[src/rtl/uart_pkg.sv]
// uart_pkg: shared UART definitions for the transmitter and receiver.
// Holds the FSM state encoding, the line-level bit constants and the even-parity helper.
package uart_pkg;
  typedef enum logic [2:0] {
    ST_IDLE,
    ST_START,
    ST_DATA,
    ST_PARITY,
    ST_STOP
  } uart_state_e;
  localparam logic UART_START_BIT = 1'b0;
  localparam logic UART_STOP_BIT  = 1'b1;
  localparam int   UART_DATA_BITS = 8;
  function automatic logic even_parity(input logic [7:0] d);
    return ^d;
  endfunction
endpackage

[src/rtl/uart_bit_timer.sv]
// uart_bit_timer: counts 0..CLKS_PER_BIT-1 and wraps; bit_done flags the last cycle of a bit.
module uart_bit_timer #(
  parameter int CLKS_PER_BIT = 8
) (
  input  logic clk,
  input  logic clr,
  input  logic restart,
  output logic bit_done
);
  localparam int W = $clog2(CLKS_PER_BIT);
  logic [W-1:0] cnt_q, cnt_d;
  always_comb begin
    bit_done = cnt_q == W'(CLKS_PER_BIT - 1);
    cnt_d    = (restart || bit_done) ? '0 : cnt_q + 1'b1;
  end
  always_ff @(posedge clk) begin
    if (!clr) cnt_q <= '0;
    else      cnt_q <= cnt_d;
  end
endmodule

[src/rtl/uart_transmitter.sv]
// uart_transmitter: REQ/ACK byte input serialised LSB-first onto XMT as start, 8 data, stop.
// Define UART_TX_PARITY_EN to insert an even-parity bit between data and stop.
module uart_transmitter
  import uart_pkg::*;
#(
  parameter int CLKS_PER_BIT = 8,
  parameter int DATA_BITS    = UART_DATA_BITS
) (
  input  logic       clk,
  input  logic       clr,
  input  logic       XMIT_REQ,
  input  logic [7:0] XMIT_DATA,
  output logic       XMIT_ACK,
  output logic       XMIT_BUSY,
  output logic       XMT
);
  uart_state_e state_q, state_d;
  logic [7:0]  shift_q, shift_d;
  logic [2:0]  idx_q, idx_d;
  logic        xmt_q, xmt_d;
  logic        ack_q, ack_d;
  logic        bit_done;
  uart_bit_timer #(.CLKS_PER_BIT(CLKS_PER_BIT)) u_timer (
    .clk      (clk),
    .clr      (clr),
    .restart  (state_q == ST_IDLE),
    .bit_done (bit_done)
  );
  // The byte is rotated, not shifted, so its parity is still available after the last data bit.
  always_comb begin
    state_d = state_q;
    shift_d = shift_q;
    idx_d   = idx_q;
    xmt_d   = xmt_q;
    ack_d   = (ack_q && !XMIT_REQ) ? 1'b0 : ack_q;
    case (state_q)
      ST_IDLE: begin
        xmt_d = UART_STOP_BIT;
        if (XMIT_REQ && !ack_q) begin
          shift_d = XMIT_DATA;
          ack_d   = 1'b1;
          state_d = ST_START;
          xmt_d   = UART_START_BIT;
        end
      end
      ST_START: if (bit_done) begin
        state_d = ST_DATA;
        xmt_d   = shift_q[0];
        idx_d   = '0;
      end
      ST_DATA: if (bit_done) begin
        if (idx_q == 3'(DATA_BITS - 1)) begin
`ifdef UART_TX_PARITY_EN
          state_d = ST_PARITY;
          xmt_d   = even_parity(shift_q);
`else
          state_d = ST_STOP;
          xmt_d   = UART_STOP_BIT;
`endif
        end else begin
          shift_d = {shift_q[0], shift_q[7:1]};
          xmt_d   = shift_q[1];
          idx_d   = idx_q + 1'b1;
        end
      end
      ST_PARITY: if (bit_done) begin
        state_d = ST_STOP;
        xmt_d   = UART_STOP_BIT;
      end
      ST_STOP: if (bit_done) state_d = ST_IDLE;
      default: begin
        state_d = ST_IDLE;
        xmt_d   = UART_STOP_BIT;
      end
    endcase
  end
  always_ff @(posedge clk) begin
    if (!clr) begin
      state_q <= ST_IDLE;
      shift_q <= '0;
      idx_q   <= '0;
      xmt_q   <= UART_STOP_BIT;
      ack_q   <= 1'b0;
    end else begin
      state_q <= state_d;
      shift_q <= shift_d;
      idx_q   <= idx_d;
      xmt_q   <= xmt_d;
      ack_q   <= ack_d;
    end
  end
  assign XMT       = xmt_q;
  assign XMIT_ACK  = ack_q;
  assign XMIT_BUSY = state_q != ST_IDLE;
endmodule
[config.mk]
export PLATFORM = asap7
export DESIGN_NAME = uart_transmitter
export DESIGN_NICKNAME = d
export VERILOG_FILES = /design/src/rtl/uart_pkg.sv /design/src/rtl/uart_bit_timer.sv /design/src/rtl/uart_transmitter.sv
export SDC_FILE = /design/constraint.sdc
export NUM_CORES = 1
export LEC_CHECK = 0
export BUFFER_PORTS_ARGS = -buffer_cell BUFx4_ASAP7_75t_R
export CORE_ASPECT_RATIO = 1.4
export CORE_MARGIN = 0.5
export CORE_UTILIZATION = 41
export CORNER = WC
export DETAILED_ROUTE_END_ITERATION = 10
export PLACE_DENSITY = 0.57
export SYNTH_ARGS = -nofsm -noshare
export SYNTH_HDL_FRONTEND = slang
export SYNTH_HIERARCHICAL = 1
export SYNTH_MINIMUM_KEEP_SIZE = 0
export SYNTH_SLANG_ARGS = --single-unit
[constraint.sdc]
# times in ps, capacitances in fF
create_clock -name clk -period 1380 [get_ports clk]
set_input_delay 207 -clock clk [delete_from_list [all_inputs] [get_ports clk]]
set_output_delay 207 -clock clk [all_outputs]
set_load 3 [all_outputs]
---- Word-level counts from Yosys, hierarchy flattened ----
Cells that the tools add are included.
operators by class
  add/subtract/negate cells ............... 2
  multipliers ............................. 0
  div/mod/pow operators ................... 0
  magnitude comparators ................... 0
  equal/unequal tests ..................... 13
  shifts and indexed selects .............. 0
  muxes and demuxes ....................... 23
  bitwise logic cells ..................... 2
  reductions and logical operators ........ 14
operators by type and width
  operator             count
  $mux 3               8
  $mux 8               3
  $pmux 8 s2           1
  $pmux 3 s5           1
  $ne 2x2->1 const B   7
  $reduce_and 4->1     3
  $eq 3x3->1 const B   3
  $mux 1               8
  $add 3x1->3 const B  2
  $eq 3x2->1 const B   2
  $pmux 3 s2           1
  $reduce_and 6->1     1
  $pmux 1 s5           1
  $reduce_bool 2->1    2
  $eq 3x1->1 const B   1
  $logic_not 3->1      1
  $reduce_bool 3->1    1
  $logic_and 1x1->1    2
  $logic_not 1->1      2
  $not 1->1            2
  $reduce_or 2->1      1
  $logic_or 1x1->1     1
word-level totals
  flip-flop bits (word level) ............. 19
  latch bits .............................. 0
  RAM bits ................................ 0
  ROM bits ................................ 0
  input port bits ......................... 11
  output and inout port bits .............. 3
  logic and storage cells ................. 60
  memories ................................ 0

---- Logic depth before layout (Yosys ltp) ----
Gate-level depths: netlist (run 1).
  depth in word-level cells ............... 5
  mapped depth ............................ 9
  depth with buffers taken out ............ 7

---- By module ----
Netlist (run 1), hierarchy kept.
by module, submodules not included
  module            times used  cells an instance  area an instance (µm²)  sequential area each (µm²)
  uart_transmitter  1           123                15.207                  4.666
  uart_bit_timer    1           11                 1.633                   0.875

---- Worst setup path before layout (run 1) ----
Ideal clock, no wire load.
  kind .................................... register -> register
  start point ............................. register u_timer.cnt_q[0]
  end point ............................... register shift_q[0]
  library setup time ...................... 26.8 ps
  arrival time ............................ 433.4 ps
  required time ........................... 1353.2 ps
  path slack .............................. 919.8 ps
  stages on the path, launching flop included .. 10
  buffers on the path ..................... 3
  clock period less this slack ............ 460.2 ps
  path through ............................ DFFHQNx1 > OR3x1 > INVx1 > BUFx6f > AND5x1 > NOR2x2 > BUFx12f > NAND2x1 > OA211x2 > BUFx6f
on the way
  cells in the longest elaborated chain, start to end .. 3
RTL lines
  what                               RTL line                RTL
  start, declared                    uart_bit_timer.sv:11    logic [W-1:0] cnt_q, cnt_d;
  start signal, assigned             uart_bit_timer.sv:18    else cnt_q <= cnt_d;
  $eq 3x3->1                         uart_bit_timer.sv:13    bit_done = cnt_q == W'(CLKS_PER_BIT - 1);
  named net bit_done                 uart_transmitter.sv:22  logic bit_done;
  $ne 2x2->1 (no source line)        --
  $reduce_and 4->1 (no source line)  --
  end signal, assigned               uart_transmitter.sv:86  shift_q <= shift_d;
  end, declared                      uart_transmitter.sv:18  logic [7:0] shift_q, shift_d;
The timed path passes the listed nets, and every way through them passes these cells.
A chain may end at the register's enable or synchronous reset.

---- Worst setup path in the final report (run 1) ----
  start point ............................. register state_q[1]
  end point ............................... output port XMIT_BUSY
on the way
  cells in the longest elaborated chain, start to end .. 1
RTL lines
  what                    RTL line                RTL
  start, declared         uart_transmitter.sv:17  uart_state_e state_q, state_d;
  start signal, assigned  uart_transmitter.sv:85  state_q <= state_d;
  $reduce_bool 3->1       uart_transmitter.sv:94  assign XMIT_BUSY = state_q != ST_IDLE;
  end, declared           uart_transmitter.sv:14  output logic XMIT_BUSY,
No other way between the ends.

==> results of run 1 <==
metal layers:
layer  vias up  track usage, %  share of wire (%)
M7           -               0                  0
M6           0               0                  0
M5           0            2.08                2.5
M4          10            1.29                4.6
M3          33            11.2                 50
M2         557            12.4                 42
M1         435               -                  -
worst reg2reg max path: stages (launching register included):
cell and delay, ps:
DFFHQNx1 110, OR3x1 60, INVx1 56, AND5x1 92, NOR2x2 61, NAND2x1 31
OA211x2 42
sequential cells by signal, summed over array words and instances (netlist names):
| register | flops |
|---|---|
| shift_q | 8 |
| idx_q | 3 |
| state_q | 3 |
| u_timer/cnt_q | 3 |
| XMIT_ACK | 1 |
| XMT | 1 |
stage by stage:
step                      std cells  instance area, µm²
after global routing            186                17.4
after floorplan                 134                16.8
after global placement          182                17.1
after CTS                       186                17.4
after detailed placement        182                17.1
final                           186                17.4
path summary, 6_finish.rpt:
check                                    from                      end  slack [ps]  cells after the start
setup reg to reg  u_timer/cnt_q[0]$_SDFF_PP0_  shift_q[4]$_SDFFE_PN0P_         910                      6
setup / recovery      state_q[1]$_SDFFE_PN0P_                XMIT_BUSY         826                      3
hold / removal          idx_q[2]$_SDFFE_PN0P_    idx_q[2]$_SDFFE_PN0P_         104                      2
hold reg to reg         idx_q[2]$_SDFFE_PN0P_    idx_q[2]$_SDFFE_PN0P_         104                      2
cells by family (layout without fill, tap and decap cells):
group	count (synthesis)	count (layout)	synth area share (%)
AO/OA/AOI/OAI	34	34	21.1
buffers and inverters	33	31	19.2
XOR/XNOR	2	2	1.99
AND/OR/NAND/NOR	46	46	24.8
flip-flops	19	19	32.9
Yosys cell counts (2+ instances only):
master,number
DFFHQNx1,19
INVx1,14
AO21x1,13
AND3x1,11
BUFx6f,11
NAND2x1,11
NOR2x1,10
OA211x2,10
OR3x1,5
BUFx2,4
OA21x2,4
OAI21x1,3
OR2x2,3
AOI21x1,2
BUFx12f,2
area by class of cell:
class                      instances  area share (%)
multi-input combinational         82            46.3
clock buffer                       4            1.68
sequential                        19            31.8
timing repair buffer              13            7.62
tap                               54            9.05
inverter                          14            3.52
report_power, final:
group	switching [µW]	total [µW]	internal (µW)
clock network	3.92	6.22	2.30
logic	1.96	4.74	2.63
registers	0.802	14.6	13.8
total	6.68	25.6	18.7
==> metrics.txt, run 1 <==
Die ar.=55.1 µm²; area grow syn2layout=3.38%; Slew Viols, Final=0; max_slew headroom=56.9%; Final setup viols=0; Critical Path End Type=primary output; M3 wire len=121 µm; die height=8.58 µm; wl on M2=101 µm; Synth top area share=32.9%; Clock Latency Late Sink=68 ps; io pins=14; Worst Slack Setup Final=826 ps; synthesized flop and latch total=19; top cell family by delay on the critical path=flip-flops; most frequent cells in the layout=DFFHQNx1, INVx1, AO21x1, BUFx4; Die X=6.42 µm; drt pass-1 iters=3; Detailed Place HPWL=174 µm; TritonCTS clock tree=built; clock sinks=19; Post-CTS Setup Bufs=0; DR WL M4=11 µm; floorplan core area=39.0 µm²; DR DRC count=0; Starting Density=43.2%; pre-CTS setup slack=909 ps; diode count=0; area of the multi-input gates=8.06 µm²; worst-case clock buffer depth=2; first-pass GRT wire length=404 µm; Clock Pin Slew Worst Setup and Hold Paths=52 ps; total grt overflow=0; Post-synth ARST share=0%; Worst-Margin Slew=138 ps; final hold viol count=0; H-tree Lvls=1; routability cong.=0.490; PostCTS Resize Cnt=0; FILL cells=199; most common cell after layout, fill and taps aside=DFFHQNx1; Yosys Warn Count=33; Pwr Total=25.6 µW; Worst Path Arrival=347 ps; sequential share of the synthesized area=32.9%; CTS buffer count=3; Final ANT Viol Nets=0; crit start category=flop; fin util=44.7%; status=finished clean; final hold slack=104 ps; Leakage=0.198 µW; Buffers & Inverters on Critical Path=2; synthesized instance count=134; FP Rows=27; Slowest cell on crit path=DFFHQNx1; PortBufs=13; Cell Chain, Critical Path=AND3x1 > INVx1 > BUFx4; RSZ-0062 raised after global routing=false; Fmax=1810 MHz; MaxCap Viol Count=0; Post-Syn Area=16.8 µm²; root buf cell=BUFx2; routed vias=1035; vias in the first global route=1018; Clock Skew=6.74 ps; crit path time final=554 ps; largest net degree at the start of global routing=21; post-route setup TNS=0 ps; Synth Area per Inst=0.126 µm²; nets@finish=144; DR iter-0 viols=25; average wire per cell in the routed design=1.30 µm; fin crit share=40.1%; Largest stage delay, worst path=142 ps; Vias/cell=5.56; Max rail drop VDD=0.000491 V; syn nets=145; total wire length=241 µm; cts hold-fix bufs=0; gr usage total=5.57%; PD cells=1470 nW/µm²; critical-path maximum fanout=12; Yosys cell types=27; FF+latch area=5.54 µm²; crit path kind=reg -> out; Synth area leader=DFFHQNx1; Area contributors post-synth=DFFHQNx1, BUFx6f, OA211x2; Min-Delay Path Class=reg -> reg; prevailing post-synth register cell=DFFHQNx1; share of cells above drive strength 1=30.3%; Worst EP required=1173 ps
(Power assumes the default switching activity.)
==> run 2: changes to the inputs <==
--- a/config.mk
+++ b/config.mk
@@ -5,13 +5,14 @@
 export SDC_FILE = /design/constraint.sdc
 export NUM_CORES = 1
 export LEC_CHECK = 0
+export ABC_AREA = 1
 export BUFFER_PORTS_ARGS = -buffer_cell BUFx4_ASAP7_75t_R
 export CORE_ASPECT_RATIO = 1.4
 export CORE_MARGIN = 0.5
 export CORE_UTILIZATION = 41
 export CORNER = WC
 export DETAILED_ROUTE_END_ITERATION = 10
-export PLACE_DENSITY = 0.57
+export PLACE_DENSITY = 0.59
 export SYNTH_ARGS = -nofsm -noshare
 export SYNTH_HDL_FRONTEND = slang
 export SYNTH_HIERARCHICAL = 1
==> constraint.sdc (replaced) <==
# times in ps, capacitances in fF
create_clock -name clk -period 480 [get_ports clk]
set_input_delay 72 -clock clk [delete_from_list [all_inputs] [get_ports clk]]
set_output_delay 72 -clock clk [all_outputs]
set_load 3 [all_outputs]
==> metrics.txt, run 2 <==
Largest register FFs=8; Commonest cells post-synth=OAI21x1, INVx1, AOI21x1; Leakage=0.244 µW; worst r2r src=u_timer/cnt_q[0]$_SDFF_PP0_; drt pass-1 iters=2; Reg power frac=41.4%; final hold slack=43.5 ps; Slew Viols, Final=0; sequential share of the synthesized area=26.5%; crit path kind=reg -> reg; hold_sp=clr; Final ANT Viol Nets=0; Starting Density=41.7%; DR DRC count=0; PD cells=4670 nW/µm²; syn nets=173; vias in the first global route=1421; Clock Latency Late Sink=73 ps; synthesized instance count=162; Clock Skew=9.53 ps; Synth top area share=26.5%; Worst-Margin Slew=171 ps; Area contributors post-synth=DFFHQNx1, OAI21x1, AOI21x1; post-route setup TNS=0 ps; internal power=68.2 µW; M3 wire len=202 µm; total grt overflow=0; average wire per cell in the routed design=1.49 µm; post-synthesis xor/xnor area fraction=0%; RSZ-0062 raised after global routing=false; most frequent cell after synthesis=OAI21x1; total wire length=352 µm; fin crit share=87.0%; first-pass GRT wire length=609 µm; most frequent cells in the layout=OAI21x1, INVx1, AOI21x1; Gate power share=36.6%; Post-synth ARST share=0%; cts hold-fix bufs=0; Final setup viols=0; TritonCTS clock tree=built; FP Rows=31; fin util=47.4%; Clock Pin Slew Worst Setup and Hold Paths=61 ps; pre-CTS setup slack=73.2 ps; Synth area leader=DFFHQNx1; Synth Area per Inst=0.129 µm²; PostCTS Resize Cnt=0; MaxCap Viol Count=0; main combinational cell family by area after synthesis=compound AO/OA/AOI/OAI gates; nets@finish=187; DR WL M4=11 µm; Switch Pwr=42.6 µW; Detailed Place HPWL=285 µm; die height=9.45 µm; most common cell after layout, fill and taps aside=OAI21x1; Min-Delay Path Class=in -> reg; Yosys Warn Count=33; clock sinks=19; Die ar.=66.5 µm²; final hold viol count=0; FILL cells=283; Reg with most FFs=shift_q; diode count=0; H-tree Lvls=1; wl on M2=131 µm; worst-case clock buffer depth=2; prevailing post-synth register cell=DFFHQNx1; Max rail drop VDD=0.000785 V; routed vias=1335; area grow syn2layout=13.7%; routability cong.=0.529; Adder-Cell Fraction of Synth Area=0%; critical-path maximum fanout=8; Worst Path Arrival=466 ps; crit path launch=u_timer/cnt_q[0]$_SDFF_PP0_; max_slew headroom=46.7%; clock share of power=22.0%; Yosys cell types=24; Post-Syn Area=20.9 µm²; largest net degree at the start of global routing=15; Fmax=2390 MHz; share of cells above drive strength 1=22.3%; floorplan core area=50.2 µm²; Worst Slack Setup Final=62.2 ps; DR iter-0 viols=13; root buf cell=BUFx2; crit path time final=418 ps; Simple-Gate Fraction of Synth Area=28.9%; Compound-Gate Fraction of Synth Area=33.1%; PortBufs=13; Sw Ratio=38.3%; Critical Path End Type=flop; status=finished clean; synthesized flop and latch total=19; io pins=14; Worst EP required=528 ps; Vias/cell=5.63; crit start category=flop; Die X=7.04 µm; CTS buffer count=3; gr usage total=7.39%; Post-CTS Setup Bufs=0
## run 2: changes by cell type after synthesis, sizes merged, moves of 3 or more
cell / delta
OA21: -3
AND3: -10
NOR3: +6
OAI22: +4
NAND3: +12
OA211: -9
AOI21: +18
OR2: -3
BUF: -9
OAI21: +28
AO21: -11
INV: +13
OR3: -5
## run 2: cell families (layout without fill, tap and decap cells)
family	after synthesis	after routing
AO/OA/AOI/OAI	59	59
AND/OR/NAND/NOR	47	47
buffers and inverters	37	50
flip-flops	19	19
## run 2: layout make-up
cell class                 instances  area (µm²)  share of cell area (%)
clock buffer                       4       0.423                    1.78
inverter                          27        1.25                    5.27
tap                               62        1.81                    7.60
sequential                        19        5.54                    23.3
multi-input combinational        106        13.0                    54.6
timing repair buffer              19        1.78                    7.48
## run 2: final timing paths
| path | to | slack, ps | cells after the start |
|---|---|---|---|
| worst max-delay path | shift_q[6]$_SDFFE_PN0P_ | 62 | 5 |
| worst min-delay path | XMT$_SDFFE_PN1P_ | 44 | 3 |
| worst max register to register | shift_q[6]$_SDFFE_PN0P_ | 62 | 5 |
| worst min register to register | XMT$_SDFFE_PN1P_ | 101 | 2 |
## run 2: critical path, cell delays in order, from the launching register on
cell,delay (ps)
DFFHQNx1,124
NOR3x2,62
INVx2,48
AO21x1,101
OAI21x1,32
AOI21x1,23
## run 2: stage by stage
step	power (µW)	cells	cell area, µm²
2_1_floorplan	83.7	162	20.9
3_3_place_gp	88.3	233	23.4
5_1_grt	115	237	23.8
3_5_place_dp	88.7	233	23.4
6_report	111	237	23.8
4_1_cts	111	237	23.8
## run 2: layer usage
layer / up-vias / share of wire [%] / global-route usage [%]
M2: 742 / 37 / 14.3
M6: 0 / 0 / 0
M4: 6 / 3.1 / 1.14
M1: 555 / - / -
M7: - / 0 / 0
M3: 32 / 57 / 17.4
M5: 0 / 2.0 / 2.57
## run 2: power groups by stage
stage	clock (µW)	combinational [µW]	sequential [µW]
final	24.4	40.6	46.0
after floorplan	0	37.6	46.2
after global routing	25.4	42.9	46.4
after detailed placement	0	41.0	47.7
after CTS	24.3	41.1	46.1
after global placement	0	40.7	47.6
==> run 3: changes to the inputs <==
--- a/config.mk
+++ b/config.mk
@@ -13,6 +13,7 @@
 export CORNER = WC
 export DETAILED_ROUTE_END_ITERATION = 10
 export PLACE_DENSITY = 0.59
+export RECOVER_POWER = 100
 export SYNTH_ARGS = -nofsm -noshare
 export SYNTH_HDL_FRONTEND = slang
 export SYNTH_HIERARCHICAL = 1
==> metrics.txt, run 3 (synthesis results as in run 2) <==
H-tree Lvls=1; pre-CTS setup slack=73.2 ps; Worst EP required=533 ps; final hold viol count=0; Largest register FFs=8; total grt overflow=0; PortBufs=13; largest net degree at the start of global routing=15; internal power=67.9 µW; Slowest cell on crit path=DFFHQNx1; root buf cell=BUFx2; average wire per cell in the routed design=1.49 µm; PD cells=4680 nW/µm²; Final ANT Viol Nets=0; clock share of power=22.1%; DR DRC count=0; path depth of the worst reg2reg path=5; drt pass-1 iters=2; RSZ-0062 raised after global routing=false; Reg power frac=41.6%; Gate power share=36.3%; routed vias=1344; Clock Skew=9.18 ps; PostCTS Resize Cnt=0; die height=9.45 µm; Fmax=2370 MHz; total wire length=352 µm; most used cell along the critical path=NAND3x1; crit path kind=reg -> reg; Vias/cell=5.67; clock sinks=19; floorplan core area=50.2 µm²; CTS buffer count=3; Die ar.=66.5 µm²; Slew Viols, Final=0; nets@finish=187; critical-path maximum fanout=10; routability cong.=0.529; Min-Delay Path Depth=3; Reg with most FFs=shift_q; most common cell after layout, fill and taps aside=OAI21x1; Cell Chain, Critical Path=NAND3x1 > NOR2x2 > NOR2x1 > NAND3x1 > AOI21x1; M3 wire len=203 µm; io pins=14; Starting Density=41.7%; Top Layer Used=M5; worst-case clock buffer depth=2; diode count=0; status=finished clean; area grow syn2layout=12.6%; Clock Latency Late Sink=72 ps; Clock Pin Slew Worst Setup and Hold Paths=53 ps; Pwr Total=110 µW; MaxCap Viol Count=0; Leakage=0.241 µW; Post-CTS Setup Bufs=0; share of cells above drive strength 1=20.6%; vias in the first global route=1421; Detailed Place HPWL=285 µm; first-pass GRT wire length=609 µm; wl on M2=129 µm; Die X=7.04 µm; cts hold-fix bufs=0; post-route setup TNS=0 ps; max_slew headroom=34.6%; DR WL M4=12 µm; crit path time final=422 ps; fin crit share=87.9%; TritonCTS clock tree=built; Worst Path Arrival=475 ps; Min-Delay Path Class=in -> reg; Largest stage delay, worst path=131 ps; FP Rows=31; Max rail drop VDD=0.000770 V; Switch Pwr=42.1 µW; most frequent cells in the layout=OAI21x1, INVx1, AOI21x1; gr usage total=7.39%; Worst Slack Setup Final=58.2 ps; Critical Path End Type=flop; Final setup viols=0; Worst-Margin Slew=209 ps; DR iter-0 viols=10; Sw Ratio=38.2%; crit start category=flop
[run 3: final cells by class]
| class | instances | area [µm²] |
|---|---|---|
| multi-input cells | 106 | 12.8 |
| fillers | 287 | 26.6 |
| repair buffers | 19 | 1.78 |
| flip-flops and latches | 19 | 5.54 |
| inverters | 27 | 1.22 |
| clock buffers | 4 | 0.423 |
| well taps | 62 | 1.81 |
[run 3: path summary, 6_finish.rpt]
path,to,slack (ps),startpoint
max,shift_q[7]$_SDFFE_PN0P_,58,state_q[0]$_SDFFE_PN0P_
min,XMT$_SDFFE_PN1P_,43,clr
max reg2reg,shift_q[7]$_SDFFE_PN0P_,58,state_q[0]$_SDFFE_PN0P_
min reg2reg,XMT$_SDFFE_PN1P_,101,XMT$_SDFFE_PN1P_
[run 3: per-layer routing]
| metal | vias to the layer above | GRT usage (%) |
|---|---|---|
| M7 | - | 0 |
| M6 | 0 | 0 |
| M5 | 0 | 2.57 |
| M4 | 6 | 1.14 |
| M3 | 34 | 17.4 |
| M2 | 748 | 14.3 |
| M1 | 556 | - |
[run 3: worst max-delay path: cells and delay by family (launching register included)]
kind | cells | cell delay, ps
AND/OR/NAND/NOR | 4 | 249
flip-flops | 1 | 131
AO/OA/AOI/OAI | 1 | 23
[run 3: per-stage QoR]
stage	instance area [µm²]	hold slack (ps)	util (%)	cells
finish	23.6	43.2	47.0	237
global route	23.6	44.0	47.0	237
CTS	23.8	44.2	47.4	237
detailed placement	23.4	102	46.6	233
global placement	23.4	101	46.6	233
floorplan	20.9	90.3	-	162
[run 3: power groups by stage]
| stage | clock, µW | sequential [µW] | combinational [µW] |
|---|---|---|---|
| global route | 25.4 | 46.2 | 42.2 |
| global placement | 0 | 47.6 | 40.7 |
| detailed placement | 0 | 47.7 | 41.0 |
| CTS | 24.3 | 46.1 | 41.1 |
| finish | 24.4 | 45.8 | 40.0 |
| floorplan | 0 | 46.2 | 37.6 |
